**config.mk**
```make
export PLATFORM = ihp-sg13g2
export DESIGN_NAME = instr_encode_writer
export DESIGN_NICKNAME = d
export VERILOG_FILES = /design/src/rtl/rv32_pkg.sv /design/src/rtl/instr_pack.sv /design/src/rtl/instr_encode_writer.sv
export SDC_FILE = /design/constraint.sdc
export NUM_CORES = 1
export LEC_CHECK = 0
export BUFFER_PORTS_ARGS = -buffer_cell sg13g2_buf_4
export CORE_MARGIN = 20
export CORE_UTILIZATION = 30
export CTS_CLUSTER_SIZE = 7
export DETAILED_ROUTE_END_ITERATION = 10
export PLACE_DENSITY = 0.51
export SYNTH_ARGS = -nofsm -noshare
export SYNTH_HDL_FRONTEND = slang
export SYNTH_SLANG_ARGS = --single-unit
export TNS_END_PERCENT = 30
```
**constraint.sdc**
```tcl
create_clock -name clk -period 5 [get_ports clk]
set_clock_uncertainty 0.2 [all_clocks]
set_input_delay 1.5 -clock clk [delete_from_list [all_inputs] [get_ports clk]]
set_output_delay 1.5 -clock clk [all_outputs]
set_load 0.05 [all_outputs]
```
**src/rtl/rv32_pkg.sv**
```systemverilog
// Shared RV32I definitions for the instruction encoder/writer.
// Contents:
//   OP_*            7-bit base opcodes accepted by the encoder
//   writer_state_t  instruction-memory writer states
package rv32_pkg;

    localparam logic [6:0] OP_LOAD   = 7'h03;
    localparam logic [6:0] OP_IMM    = 7'h13;
    localparam logic [6:0] OP_AUIPC  = 7'h17;
    localparam logic [6:0] OP_STORE  = 7'h23;
    localparam logic [6:0] OP_REG    = 7'h33;
    localparam logic [6:0] OP_LUI    = 7'h37;
    localparam logic [6:0] OP_BRANCH = 7'h63;
    localparam logic [6:0] OP_JALR   = 7'h67;
    localparam logic [6:0] OP_JAL    = 7'h6F;

    typedef enum logic [1:0] {
        IDLE  = 2'd0,
        ARMED = 2'd1,
        WRITE = 2'd2,
        FULL  = 2'd3
    } writer_state_t;

endpackage

```
**src/rtl/instr_pack.sv**
```systemverilog
// Combinational RV32I field packer: the inverse of the core's field decoder.
// Ports:
//   op, func, op_2   opcode, funct3, funct7
//   rd, rs1, rs2     register indices
//   imm              20-bit immediate in the decoder's packed layout
//   word             encoded 32-bit instruction (0 when illegal)
//   legal            1 when op is one of the supported base opcodes
module instr_pack
    import rv32_pkg::*;
(
    input  logic [6:0]  op,
    input  logic [2:0]  func,
    input  logic [6:0]  op_2,
    input  logic [4:0]  rd,
    input  logic [4:0]  rs1,
    input  logic [4:0]  rs2,
    input  logic [19:0] imm,
    output logic [31:0] word,
    output logic        legal
);

    always_comb begin
        word  = 32'h0;
        legal = 1'b1;
        case (op)
            OP_REG:
                word = {op_2, rs2, rs1, func, rd, op};
            // Shift-immediates carry funct7 in imm[11:5], so no special case.
            OP_LOAD, OP_IMM, OP_JALR:
                word = {imm[11:0], rs1, func, rd, op};
            OP_STORE:
                word = {imm[11:5], rs2, rs1, func, imm[4:0], op};
            // Branch/jump immediates are already bit-scrambled by the decoder
            // layout; these concatenations just put each piece back in place.
            OP_BRANCH:
                word = {imm[11], imm[9:4], rs2, rs1, func, imm[3:0], imm[10], op};
            OP_JAL:
                word = {imm[19], imm[9:0], imm[10], imm[18:11], rd, op};
            OP_LUI, OP_AUIPC:
                word = {imm, rd, op};
            default: begin
                word  = 32'h0;
                legal = 1'b0;
            end
        endcase
    end

endmodule

```
**src/rtl/instr_encode_writer.sv**
```systemverilog
// Encodes RV32I field bundles and writes them to instruction memory at
// consecutive word addresses, starting from base_addr after each start.
// Ports:
//   clk, rst            clock, async active-high reset
//   start, base_addr    arm the writer at a (word-aligned) base address
//   in_valid/in_ready   field bundle handshake
//   op..imm             instruction fields
//   mem_we/mem_ack      write request held until acknowledged
//   mem_addr/mem_wdata  write address and encoded word
//   count, full         words written since start; count reached DEPTH
//   err_illegal         one-cycle pulse after an unsupported opcode is consumed
//
// state | meaning
// IDLE  | waiting for first start after reset
// ARMED | accepting a field bundle
// WRITE | mem_we held, waiting for mem_ack
// FULL  | DEPTH words written, waiting for start
module instr_encode_writer
    import rv32_pkg::*;
#(
    parameter int ADDR_W = 32,
    parameter int DEPTH  = 1024
) (
    input  logic              clk,
    input  logic              rst,
    input  logic              start,
    input  logic [ADDR_W-1:0] base_addr,
    input  logic              in_valid,
    output logic              in_ready,
    input  logic [6:0]        op,
    input  logic [2:0]        func,
    input  logic [6:0]        op_2,
    input  logic [4:0]        rd,
    input  logic [4:0]        rs1,
    input  logic [4:0]        rs2,
    input  logic [19:0]       imm,
    output logic              mem_we,
    output logic [ADDR_W-1:0] mem_addr,
    output logic [31:0]       mem_wdata,
    input  logic              mem_ack,
    output logic [ADDR_W-1:0] count,
    output logic              full,
    output logic              err_illegal
);

    writer_state_t     state;
    logic [ADDR_W-1:0] next_addr;
    logic [ADDR_W-1:0] base_aligned;
    logic [ADDR_W-1:0] count_inc;
    logic [31:0]       packed_word;
    logic              packed_legal;

    assign base_aligned = {base_addr[ADDR_W-1:2], 2'b00};
    assign count_inc    = count + ADDR_W'(1);

    // start wins over a bundle offered in the same ARMED cycle.
    assign in_ready = (state == ARMED) && !start;

    instr_pack u_pack (
        .op    (op),
        .func  (func),
        .op_2  (op_2),
        .rd    (rd),
        .rs1   (rs1),
        .rs2   (rs2),
        .imm   (imm),
        .word  (packed_word),
        .legal (packed_legal)
    );

    always_ff @(posedge clk or posedge rst) begin
        if (rst) begin
            state       <= IDLE;
            next_addr   <= '0;
            mem_we      <= 1'b0;
            mem_addr    <= '0;
            mem_wdata   <= 32'h0;
            count       <= '0;
            full        <= 1'b0;
            err_illegal <= 1'b0;
        end else begin
            err_illegal <= 1'b0;
            case (state)
                IDLE: begin
                    if (start) begin
                        next_addr <= base_aligned;
                        count     <= '0;
                        state     <= ARMED;
                    end
                end
                ARMED: begin
                    if (start) begin
                        next_addr <= base_aligned;
                        count     <= '0;
                    end else if (in_valid) begin
                        if (packed_legal) begin
                            mem_wdata <= packed_word;
                            mem_addr  <= next_addr;
                            mem_we    <= 1'b1;
                            state     <= WRITE;
                        end else begin
                            err_illegal <= 1'b1;
                        end
                    end
                end
                WRITE: begin
                    if (mem_ack) begin
                        mem_we    <= 1'b0;
                        next_addr <= mem_addr + ADDR_W'(4);
                        count     <= count_inc;
                        if (count_inc == ADDR_W'(DEPTH)) begin
                            full  <= 1'b1;
                            state <= FULL;
                        end else begin
                            state <= ARMED;
                        end
                    end
                end
                FULL: begin
                    if (start) begin
                        next_addr <= base_aligned;
                        count     <= '0;
                        full      <= 1'b0;
                        state     <= ARMED;
                    end
                end
                default: state <= IDLE;
            endcase
        end
    end

endmodule

```
**ihp-sg13g2_excerpts/config.mk**
```make
# Some lines of ihp-sg13g2/config.mk
# The design's config.mk overrides what is set with ?=.
export DONT_USE_CELLS += \
sg13g2_lgcp_1 \
sg13g2_sighold \
sg13g2_slgcp_1 \
sg13g2_dfrbp_2
export IO_PLACER_V ?= Metal2
export IO_PLACER_H ?= Metal3
export MIN_ROUTING_LAYER    ?= Metal2
export MAX_ROUTING_LAYER    ?= Metal5
```
**ihp-sg13g2_excerpts/tech.lef**
```lef
# Some lines of ihp-sg13g2/lef/sg13g2_tech.lef
LAYER Metal2
  TYPE ROUTING ;
  DIRECTION VERTICAL ;
  PITCH 0.48 ;
  WIDTH 0.20 ;
END Metal2
LAYER Metal3
  TYPE ROUTING ;
  DIRECTION HORIZONTAL ;
  PITCH 0.42 ;
  WIDTH 0.20 ;
END Metal3
LAYER Metal4
  TYPE ROUTING ;
  DIRECTION VERTICAL ;
  PITCH 0.48 ;
  WIDTH 0.20 ;
END Metal4
LAYER Metal5
  TYPE ROUTING ;
  DIRECTION HORIZONTAL ;
  PITCH 0.42 ;
  WIDTH 0.20 ;
END Metal5
# Some lines of ihp-sg13g2/lef/sg13g2_stdcell.lef
SITE CoreSite
  CLASS CORE ;
  SIZE 0.48 BY 3.78 ;
END CoreSite
```
**ihp-sg13g2_excerpts/setRC.tcl**
```tcl
# Some lines of ihp-sg13g2/setRC.tcl
# kohm/um and pF/um, for estimates until the routed wires are extracted.
set_layer_rc -layer Metal2 -resistance 2.53519E-03 -capacitance 1.69121E-04
set_layer_rc -layer Metal3 -resistance 1.54329E-03 -capacitance 1.82832E-04
set_layer_rc -layer Metal4 -resistance 6.31424E-04 -capacitance 1.66454E-04
set_layer_rc -layer Metal5 -resistance 6.84051E-04 -capacitance 8.57431E-05
set_wire_rc -signal -resistance 2.07259E-03 -capacitance 1.73072E-04
set_wire_rc -clock -resistance 2.48603E-03 -capacitance 1.44812E-04
```
**ihp-sg13g2_excerpts/cells.lib**
```liberty
/* Excerpt of the cell library that the flow read, with its values unchanged. Cells: for some kinds
   of gate, the type with the most total area after synthesis of run 1. Some cells of the worst
   setup path after synthesis of run 1 are included. Delay tables are given for some arcs of that
   path. Other cells, attributes and tables are omitted. */
/* ihp-sg13g2/lib/sg13g2_stdcell_typ_1p20V_25C.lib */
library (sg13g2_stdcell_typ_1p20V_25C) {
  delay_model : table_lookup;
  capacitive_load_unit (1,pf);
  leakage_power_unit : "1pW";
  time_unit : "1ns";
  voltage_unit : "1V";
  nom_temperature : 25;
  nom_voltage : 1.2;
  operating_conditions (sg13g2_stdcell_typ_1p20V_25C) {
    process : 1;
    temperature : 25;
    voltage : 1.2;
  }
  lu_table_template (TIMING_DELAY_7x7ds1) {
    variable_1 : input_net_transition;
    variable_2 : total_output_net_capacitance;
  }
  cell (sg13g2_and2_1) {
    area : 9.072;
    pin (X) {
      direction : "output";
      function : "(A*B)";
      max_capacitance : 0.3;
      timing () {
        related_pin : "B";
        timing_sense : positive_unate;
        timing_type : combinational;
        cell_rise (TIMING_DELAY_7x7ds1) {
          index_1 ("0.0186, 0.0966, 0.174, 0.3294, 0.6408, 1.263, 2.5074");
          index_2 ("0.001, 0.0234, 0.039, 0.0648, 0.108, 0.18, 0.3");
          values ( \
            "0.0708644, 0.139707, 0.183297, 0.254913, 0.374553, 0.573992, 0.906072", \
            "0.101782, 0.171414, 0.21506, 0.286705, 0.406499, 0.60576, 0.938076", \
            "0.12286, 0.19369, 0.237393, 0.309169, 0.428788, 0.628273, 0.960245", \
            "0.153264, 0.226618, 0.270243, 0.341977, 0.461873, 0.661303, 0.993491", \
            "0.194895, 0.275986, 0.319144, 0.390797, 0.510158, 0.709518, 1.04161", \
            "0.249501, 0.343695, 0.388548, 0.460117, 0.57928, 0.778562, 1.11102", \
            "0.321032, 0.436225, 0.485923, 0.559083, 0.679413, 0.879465, 1.2122" \
          );
        }
      }
    }
    pin (A) {
      direction : "input";
      capacitance : 0.00254256;
      rise_capacitance : 0.00254437;
      fall_capacitance : 0.00254074;
    }
    pin (B) {
      direction : "input";
      capacitance : 0.00253612;
      rise_capacitance : 0.0025895;
      fall_capacitance : 0.00248274;
    }
  }
  cell (sg13g2_dfrbpq_1) {
    area : 48.9888;
    cell_leakage_power : 510.516;
    pin (Q) {
      direction : "output";
      function : "IQ";
      max_capacitance : 0.3;
    }
    pin (CLK) {
      direction : "input";
      capacitance : 0.00276968;
      rise_capacitance : 0.00296935;
      fall_capacitance : 0.00253673;
    }
    pin (D) {
      direction : "input";
      capacitance : 0.00141962;
      rise_capacitance : 0.00140953;
      fall_capacitance : 0.00142972;
    }
    pin (RESET_B) {
      direction : "input";
      capacitance : 0.00508666;
      rise_capacitance : 0.00509659;
      fall_capacitance : 0.00507838;
    }
    ff (IQ,IQN) {
      clear : "RESET_B'";
      clocked_on : "CLK";
      next_state : "D";
    }
  }
  cell (sg13g2_mux2_1) {
    area : 18.144;
    cell_leakage_power : 246.339;
    pin (X) {
      direction : "output";
      function : "(!S*A0)+(S*A1)";
      max_capacitance : 0.3;
    }
    pin (A0) {
      direction : "input";
      capacitance : 0.00278055;
      rise_capacitance : 0.00282301;
      fall_capacitance : 0.00273808;
    }
    pin (A1) {
      direction : "input";
      capacitance : 0.00288461;
      rise_capacitance : 0.0029269;
      fall_capacitance : 0.00284232;
    }
    pin (S) {
      direction : "input";
      capacitance : 0.00505031;
      rise_capacitance : 0.00509659;
      fall_capacitance : 0.00500403;
    }
  }
  cell (sg13g2_nor2_1) {
    area : 7.2576;
    pin (Y) {
      direction : "output";
      function : "!(A+B)";
      max_capacitance : 0.3;
      timing () {
        related_pin : "B";
        timing_sense : negative_unate;
        timing_type : combinational;
        cell_rise (TIMING_DELAY_7x7ds1) {
          index_1 ("0.0186, 0.0966, 0.174, 0.3294, 0.6408, 1.263, 2.5074");
          index_2 ("0.001, 0.0234, 0.039, 0.0648, 0.108, 0.18, 0.3");
          values ( \
            "0.0354437, 0.167884, 0.257977, 0.406183, 0.654438, 1.06774, 1.75696", \
            "0.0583183, 0.203188, 0.293381, 0.442158, 0.690831, 1.10461, 1.79402", \
            "0.0706742, 0.236449, 0.327929, 0.476635, 0.725244, 1.14, 1.82824", \
            "0.0875366, 0.294866, 0.395804, 0.54924, 0.798443, 1.21217, 1.90141", \
            "0.110238, 0.382659, 0.507416, 0.682432, 0.944948, 1.36212, 2.05097", \
            "0.139966, 0.503209, 0.664244, 0.885028, 1.19355, 1.64636, 2.34522", \
            "0.178398, 0.659607, 0.878351, 1.16965, 1.5666, 2.11326, 2.89652" \
          );
        }
      }
    }
    pin (A) {
      direction : "input";
      capacitance : 0.00304068;
      rise_capacitance : 0.00301218;
      fall_capacitance : 0.00306918;
    }
    pin (B) {
      direction : "input";
      capacitance : 0.00291906;
      rise_capacitance : 0.00299277;
      fall_capacitance : 0.00284534;
    }
  }
  cell (sg13g2_o21ai_1) {
    area : 9.072;
    cell_leakage_power : 126.64;
    pin (Y) {
      direction : "output";
      function : "!((A1+A2)*B1)";
      max_capacitance : 0.3;
    }
    pin (A1) {
      direction : "input";
      capacitance : 0.00337155;
      rise_capacitance : 0.00346418;
      fall_capacitance : 0.00327892;
    }
    pin (A2) {
      direction : "input";
      capacitance : 0.0033406;
      rise_capacitance : 0.00352754;
      fall_capacitance : 0.00315366;
    }
    pin (B1) {
      direction : "input";
      capacitance : 0.00320963;
      rise_capacitance : 0.00329962;
      fall_capacitance : 0.00311964;
    }
  }
}
```
# The excerpt's cells in the synthesized netlist of run 1
[synth_cells_by_type]
columns = ["cell_type", "n", "area_um2"]
rows = [
  ["dfrbpq_1", 132, 6466.5],
  ["mux2_1", 68, 1233.8],
  ["o21ai_1", 70, 635.0],
  ["nor2_1", 35, 254.0],
  ["and2_1", 10, 90.7],
  ["types not in the excerpt (29)", 445, 4585.1],
  ["total", 760, 13265.2],
]

# Worst setup path after synthesis of run 1, arc by arc
# Ideal clock, no wire load.
[synth_path_start]
kind = "input -> output"
port_arrival_ns = 1.5000
[synth_arcs]
columns = ["cell_type", "arc", "edge_in_out", "in_slew_ns", "fanout", "load_cap_pF", "arc_delay_ns", "t_out_ns"]
rows = [
  ["nor2_1", "B to Y", "fall to rise", 0.0000, 3, 0.0086, 0.0741, 1.5741],
  ["and2_1", "B to X", "rise to rise", 0.0920, 1, 0.0500, 0.2437, 1.8179],
]
[synth_path_end]
arrival_time_ns = 1.8179
required_time_ns = 3.3000
slack_ns = 1.4821

==> results.json, run 1 <==
{
  "outcome": "finished, violations left",
  "violations": "fanout limit",
  "required_ns": 3.30,
  "rows": 54,
  "r2r_setup_slack_ns": 2.85,
  "maxCapViolations": 0,
  "period_share_pct": 72.92,
  "instances_no_fill": 995,
  "start_util_pct": 30.99,
  "synth_compound_area_share_pct": 11.72,
  "grt.total_usage_pct": 7.044,
  "place.gp.congestion": 0.5892,
  "dp_cells": 942,
  "synth-seq-area-share_pct": 48.75,
  "synth_common_cells": "dfrbpq_1, nand2_1, o21ai_1",
  "r2r-end": "next_addr[31]",
  "syn_area_mm2": 0.01327,
  "clk_latency_ns": 0.37,
  "overflow": 0,
  "clkTransAtPathRegs_ns": 0.03,
  "cts_buffers": 49,
  "post-place-ws_ns": 1.128,
  "cts_setup_buffers": 0,
  "crit_family": "simple AND/OR/NAND/NOR gates",
  "crit_arrival_ns": 1.95,
  "synth_largest_area_cell": "dfrbpq_1",
  "power_w": 0.003421,
  "start_kind": "primary input",
  "setup_tns_ns": 0,
  "die_area_mm2": 0.06265,
  "critPathKind": "in -> out",
  "synth_area_per_cell_um2": 17.46,
  "ir_drop_mv": 4.294,
  "synthSimpleGateAreaFrac_pct": 19.71,
  "period_needed_ns": 3.646,
  "grt_setup_unrepaired": "false",
  "drt_iter0_markers": 258,
  "die_w_um": 250.3,
  "die_h_um": 250.3,
  "path_cells": "buf_4 > nor2_1 > and2_1 > buf_4",
  "antenna_cells": 0,
  "r2r_start": "mem_addr[2]",
  "yosys_warnings": 1,
  "tightestPinTransition_ns": 0.5590,
  "grt_pass1_wl_um": 49560,
  "synth_ff_type": "dfrbpq_1",
  "clock_path_buffers": 3,
  "crit_fanout": 4,
  "syn_inst": 760,
  "cts_resized": 0,
  "ant_nets": 0,
  "cts_tree": "done",
  "dr_total_vias": 6271,
  "finalWorstSetupSlack_ns": 1.354,
  "grt_pass1_vias": 6754,
  "route.detailed.drc": 0,
  "layout-drive-gt1-share_pct": 25.13,
  "dpl.hpwl_um": 26110,
  "synth_comb_area_leader": "simple AND/OR/NAND/NOR gates",
  "worst-path-buf-inv": 2,
  "worstHoldStart": "next_addr[3]",
  "powerDensity_mw_per_mm2": 199.2,
  "synth_top_area_share_pct": 48.75,
  "ios": 189,
  "slowest_stage": "and2_1",
  "hold_class": "reg -> reg",
  "io_buffers": 186,
  "p_leak_nw": 1729,
  "nNetsFinal": 1082,
  "drt_wl_total_um": 33200,
  "clkSinkCount": 132,
  "nFillCells": 2642,
  "synth_xor_area_share_pct": 3.173,
  "postCtsHoldBufs": 0,
  "grt_max_degree": 17,
  "maxSlewViolCount": 0,
  "ys_ff_latch": 132,
  "detail_route.wl_per_cell_um": 33.37,
  "synth.mux.area_fraction_pct": 9.301,
  "drv_fanout": 1,
  "clk_root_buffer_cell": "buf_8",
  "yosysMostFrequentCell": "dfrbpq_1",
  "synth.area.top_cells": "dfrbpq_1, mux2_1, o21ai_1",
  "finalSetupViolCount": 0,
  "syn-num-nets": 849,
  "tapCellCount": 0,
  "critical_path.max_stage_delay_ns": 0.14,
  "area_delta_synth_final_pct": 29.42,
  "synth_cell_types": 34,
  "cpMostUsedCell": "buf_4",
  "r2r_cells": 6,
  "first_pass_iters": 4,
  "via_per_inst": 6.303,
  "finalHoldViolCount": 0,
  "whs_path_depth": 2,
  "endpoint_kind": "output pin",
  "coreArea_mm2": 0.04282,
  "h-tree-depth": 5,
  "maxSlewHeadroom_pct": 77.71,
  "fmax_mhz": 274.3,
  "antenna_found_initial": 0,
  "worstHoldEndpoint": "next_addr[3]"
}
-- metal layers --
metal / share of wire, % / track usage, % / wire (um)
Metal4: 0.97 / 0 / 321
Metal2: 50 / 16.16 / 16750
Metal3: 49 / 12.36 / 16130
Metal5: 0 / 0 / 0
-- state kept, by name (all words and copies together), names as in the netlist --
signal	flops
next_addr	32
full	1
mem_we	1
state	2
mem_wdata	31
count	32
mem_addr	32
err_illegal	1
-- metrics by stage --
step	cell area (um2)	hold WS [ns]	util (%)
final	17170	0.08380	40.10
after detailed placement	15640	0.07780	36.54
after global routing	17170	0.1030	40.10
after CTS	17170	0.08566	40.10
after floorplan	13270	0.06225	-
after global placement	15640	0.07401	36.54
-- logic make-up (layout without fill, tap and decap cells) --
logic type	count (synthesis)	in the layout
multiplexers	68	68
AND/OR/NAND/NOR	277	277
buffers and inverters	101	336
flip-flops	132	132
AO/OA/AOI/OAI	153	153
XOR/XNOR	29	29
-- layout by cell type (no fill, tap or decap), types with 2 or more instances in the layout --
| master | netlist | routed |
|---|---|---|
| nor2b_1 | 6 | 6 |
| or3_1 | 6 | 6 |
| inv_1 | 31 | 35 |
| nand4_1 | 25 | 25 |
| xnor2_1 | 18 | 18 |
| nor4_1 | 10 | 10 |
| buf_1 | 30 | 64 |
| nor2_1 | 35 | 35 |
| nor4_2 | 4 | 4 |
| a221oi_1 | 10 | 10 |
| nand3_1 | 39 | 39 |
| o21ai_1 | 70 | 70 |
| a22oi_1 | 45 | 45 |
| xor2_1 | 11 | 11 |
| and4_1 | 9 | 9 |
| and3_1 | 4 | 4 |
| a21oi_1 | 19 | 19 |
| nor3_1 | 17 | 17 |
| and2_1 | 10 | 10 |
| buf_4 | 8 | 186 |
| buf_2 | 21 | 2 |
| nor3_2 | 7 | 7 |
| mux2_1 | 68 | 68 |
| buf_8 | 10 | 33 |
| dfrbpq_1 | 132 | 132 |
| or2_1 | 6 | 6 |
| nand2b_1 | 6 | 6 |
| nand3b_1 | 12 | 12 |
| buf_16 | 1 | 16 |
| nand2_1 | 78 | 78 |
| a21o_1 | 9 | 9 |
-- tightest hold or removal path, stage by stage, from the launching register on --
cell      delay [ns]
dfrbpq_1        0.17
nand2_1         0.04
o21ai_1         0.04
-- layout make-up --
class                      instances  area, um2  share of cell area [%]
timing repair buffer             252       3182                   18.54
multi-input combinational        527       5826                   33.93
sequential                       132       6467                   37.66
inverter                          31      168.7                  0.9828
clock buffer                      49       1504                   8.760
clock inverter                     4      21.77                  0.1268
-- worst max-delay path by stage --
| stage | startpoint | to | slack (ns) | cells past startpoint |
|---|---|---|---|---|
| 6_report | start | in_ready | 1.35 | 4 |
| 5_1_grt | start | in_ready | 1.28 | 4 |
| 4_1_cts | start | in_ready | 1.33 | 4 |
| 3_5_place_dp | op[4] | mem_addr[28] | 1.13 | 10 |
| 3_3_place_gp | op[4] | mem_addr[26] | 1.19 | 10 |
| 2_1_floorplan | rst | count[0] | 0.84 | 1 |
-- report_power, final --
group          internal (W)  switching, W
Clock              0.000949      0.000391
Sequential          0.00156     0.0000779
Combinational      0.000185      0.000255
Total               0.00270      0.000723
No activity file was read; power rests on OpenSTA's default activity.
==> run 2, diff against run 1 <==
PLACE_DENSITY = 0.53   (was 0.51)
clock period = 3.3 ns   (was 5 ns; I/O delays follow)
==> results.json, run 2 (synthesis results as in run 1) <==
{
  "instances_no_fill": 1004,
  "rows": 54,
  "antenna_cells": 0,
  "maxSlewHeadroom_pct": 77.44,
  "powerDensity_mw_per_mm2": 300.7,
  "finalWorstSetupSlack_ns": 0.6517,
  "finish.instance_area_mm2": 0.01725,
  "slowest_stage": "and2_1",
  "hold_ws_ns": 0.08498,
  "fmax_mhz": 377.6,
  "layout_common_cells": "buf_4, dfrbpq_1, nand2_1, o21ai_1",
  "top_regs": "count: 32 flops, mem_addr: 32 flops, next_addr: 32 flops",
  "maxSlewViolCount": 0,
  "final_common_cell": "buf_4",
  "cts_setup_buffers": 0,
  "drv_fanout": 1,
  "grt_pass1_wl_um": 50060,
  "p_leak_nw": 1722,
  "crit_family": "simple AND/OR/NAND/NOR gates",
  "violations": "fanout limit",
  "critPathKind": "in -> out",
  "clk_root_buffer_cell": "buf_8",
  "start_util_pct": 30.99,
  "first_pass_iters": 4,
  "postCtsHoldBufs": 0,
  "layout-drive-gt1-share_pct": 25.50,
  "critical_path.max_stage_delay_ns": 0.14,
  "ir_drop_mv": 2.790,
  "place.gp.congestion": 0.5961,
  "path_cells": "buf_4 > nor2_1 > and2_1 > buf_4",
  "route.detailed.drc": 0,
  "via_per_inst": 6.286,
  "ios": 189,
  "finalHoldViolCount": 0,
  "required_ns": 2.11,
  "finalSetupViolCount": 0,
  "ant_nets": 0,
  "hold_class": "reg -> reg",
  "area_delta_synth_final_pct": 29.99,
  "endpoint_kind": "output pin",
  "grt.total_usage_pct": 7.056,
  "outcome": "finished, violations left",
  "period_share_pct": 80.25,
  "die_h_um": 250.3,
  "cts_buffers": 49,
  "period_needed_ns": 2.648,
  "cpMostUsedCell": "buf_4",
  "nFillCells": 2655,
  "clk_latency_ns": 0.37,
  "maxCapViolations": 0,
  "coreArea_mm2": 0.04282,
  "drt_wl_total_um": 33030,
  "die_w_um": 250.3,
  "cts_tree": "done",
  "detail_route.wl_per_cell_um": 32.89,
  "io_buffers": 186,
  "clkTransAtPathRegs_ns": 0.02,
  "clkSinkCount": 132,
  "worst-path-buf-inv": 2,
  "setup_tns_ns": 0,
  "crit_fanout": 4,
  "antenna_found_initial": 0,
  "grt_max_degree": 17,
  "dpl.hpwl_um": 25980,
  "tightestPinTransition_ns": 0.5656,
  "dr_total_vias": 6311,
  "nNetsFinal": 1091,
  "grt_pass1_vias": 6885,
  "tapCellCount": 0,
  "start_kind": "primary input",
  "post-place-ws_ns": 0.5280,
  "dp_cells": 951,
  "clock_path_buffers": 3,
  "crit_arrival_ns": 1.46,
  "h-tree-depth": 5,
  "die_area_mm2": 0.06265,
  "placed_area_mm2": 0.01572,
  "overflow": 0,
  "cts_resized": 0,
  "grt_setup_unrepaired": "false",
  "drt_iter0_markers": 316
}
==> run 2: cell types whose count changed in the layout (fill, tap and decap cells not counted) <==
| cell | previous run | this run |
|---|---|---|
| buf_1 | 64 | 68 |
| inv_2 | 0 | 1 |
| buf_2 | 2 | 7 |
| inv_1 | 35 | 34 |
==> run 2: worst reg2reg max path, delay by kind of cell, from the launching register on <==
kind / cells / stage delay, ns
and+or+nand+nor: 3 / 1.04
xor gates and xnor gates: 1 / 0.15
DFF: 1 / 0.25
AOI/OAI and AO/OA: 1 / 0.07
buffers and inverters: 1 / 0.23
==> run 2: report_power, final <==
part	internal (W)	switching (W)
Sequential	0.00237	0.000117
Clock	0.00144	0.000594
Combinational	0.000282	0.000387
Total	0.00409	0.00110
==> run 2: metrics by stage <==
step	util (%)	power, W
2_1_floorplan	-	0.002879
3_3_place_gp	36.71	0.003173
3_5_place_dp	36.71	0.003175
4_1_cts	40.28	0.005221
5_1_grt	40.28	0.005353
6_report	40.28	0.005185
==> run 2: layout make-up <==
| cell class | instances | area (um2) | share of cell area [%] |
|---|---|---|---|
| clock inverter | 4 | 21.77 | 0.1262 |
| multi-input combinational | 527 | 5826 | 33.78 |
| timing repair buffer | 261 | 3257 | 18.88 |
| sequential | 132 | 6467 | 37.50 |
| inverter | 31 | 170.6 | 0.9890 |
| clock buffer | 49 | 1504 | 8.722 |
==> run 2: final timing paths <==
path | startpoint | end | slack (ns) | cells past startpoint
setup / recovery | start | in_ready | 0.65 | 4
hold / removal | next_addr[3] | next_addr[3] | 0.08 | 2
setup reg to reg | mem_addr[3] | next_addr[31] | 1.23 | 6
hold reg to reg | next_addr[3] | next_addr[3] | 0.08 | 2
max in group asynchronous | rst | count[25] | 1.44 | 5
min in group asynchronous | rst | err_illegal | 0.86 | 3
==> run 2: routing by layer <==
layer / share of wire [%] / GRT usage, % / wire length [um] / vias to the layer above
Metal1: - / - / - / 3298
Metal4: 2.0 / 0.04195 / 671 / 0
Metal3: 50 / 12.64 / 16380 / 93
Metal5: 0 / 0 / 0 / -
Metal2: 48 / 15.83 / 15970 / 2920
==> run 3, diff against run 2 <==
clock period = 2.31 ns   (was 3.3 ns; I/O delays follow)
==> results.json, run 3 (synthesis results as in run 1) <==
{
  "required_ns": 1.42,
  "violations": "fanout limit",
  "finalWorstSetupSlack_ns": 0.2553,
  "die_area_mm2": 0.06265,
  "die_h_um": 250.3,
  "clkSinkCount": 132,
  "clk_root_buffer_cell": "buf_8",
  "grt_pass1_vias": 6747,
  "area_delta_synth_final_pct": 31.81,
  "via_per_inst": 6.233,
  "coreArea_mm2": 0.04282,
  "first_pass_iters": 5,
  "power_w": 0.007406,
  "cts_buffers": 49,
  "endpoint_kind": "output pin",
  "regArea_mm2": 0.006467,
  "drt_wl_total_um": 33040,
  "dr_total_vias": 6358,
  "outcome": "finished, violations left",
  "ios": 189,
  "antenna_cells": 0,
  "wl_metal4_um": 505,
  "postCtsHoldBufs": 0,
  "finalSetupViolCount": 0,
  "start_util_pct": 30.99,
  "maxSlewViolCount": 0,
  "maxSlewHeadroom_pct": 82.49,
  "overflow": 0,
  "period_share_pct": 88.95,
  "period_needed_ns": 2.055,
  "layout_common_cells": "buf_4, dfrbpq_1, nand2_1, o21ai_1, mux2_1",
  "clock_path_buffers": 3,
  "clkTransAtPathRegs_ns": 0.02,
  "powerDensity_mw_per_mm2": 423.5,
  "grt_pass1_wl_um": 49330,
  "route.detailed.drc": 0,
  "nNetsFinal": 1107,
  "top_regs": "count: 32 flops, mem_addr: 32 flops, next_addr: 32 flops",
  "p_leak_nw": 1720,
  "place.gp.congestion": 0.5970,
  "ir_drop_mv": 6.399,
  "tapCellCount": 0,
  "cts_resized": 0,
  "post-place-ws_ns": 0.1229,
  "grt_setup_unrepaired": "false",
  "setup_tns_ns": 0,
  "crit_fanout": 4,
  "maxCapViolations": 0,
  "multi_input_area_mm2": 0.005826,
  "finalHoldViolCount": 0,
  "grt.total_usage_pct": 7.008,
  "io_buffers": 186,
  "ant_nets": 0,
  "grt_max_degree": 17,
  "fmax_mhz": 486.7,
  "final_common_cell": "buf_4",
  "clk_latency_ns": 0.37,
  "drt_iter0_markers": 329,
  "cts_setup_buffers": 0,
  "drv_fanout": 1,
  "hold_ws_ns": 0.08129,
  "cts_tree": "done",
  "crit_arrival_ns": 1.16,
  "hold_class": "reg -> reg",
  "wl_metal2_um": 16020,
  "detail_route.wl_per_cell_um": 32.39,
  "die_w_um": 250.3,
  "critPathKind": "in -> out",
  "start_kind": "primary input",
  "tightestPinTransition_ns": 0.4389,
  "nFillCells": 2616,
  "antenna_found_initial": 0,
  "h-tree-depth": 5,
  "dpl.hpwl_um": 26230,
  "wl_metal3_um": 16510,
  "rows": 54,
  "layout-drive-gt1-share_pct": 26.96
}
run 3: critical path, cell delays in order:
cell and delay, ns:
buf_4 0.06, nor2_1 0.11, and2_1 0.15, buf_4 0.14
run 3: metrics by stage:
stage	std cells	instance area, um2	utilization [%]
global route	1020	17490	40.84
detailed placement	967	15960	37.28
finish	1020	17490	40.84
floorplan	760	13270	-
CTS	1020	17490	40.84
global placement	967	15960	37.28
run 3: where the power goes:
part           switching [W]  internal (W)  total, W
registers           0.000166       0.00338   0.00355
logic               0.000552      0.000410  0.000962
clock network       0.000842       0.00205   0.00290
run 3: metal layers:
metal   GRT usage, %  share of wire (%)  up-vias
Metal1             -                  -     3342
Metal2         15.85                 48     2918
Metal3         12.48                 50       96
Metal4             0                1.5        2
Metal5             0              0.018        -
run 3: area by class of cell:
class                           count  share of cell area (%)
Sequential cell                   132                   36.98
Multi-Input combinational cell    527                   33.32
Timing Repair Buffer              277                   20.00
Clock buffer                       49                   8.601
Inverter                           31                  0.9753
Clock inverter                      4                  0.1245
run 3: final timing paths:
path	startpoint	endpoint	slack, ns	cells past startpoint
max in group asynchronous	rst	next_addr[5]	0.97	4
hold reg to reg	next_addr[3]	next_addr[3]	0.08	2
hold / removal	next_addr[3]	next_addr[3]	0.08	2
min in group asynchronous	rst	mem_addr[30]	0.54	3
setup / recovery	start	in_ready	0.26	4
setup reg to reg	count[3]	state[1]	0.55	6
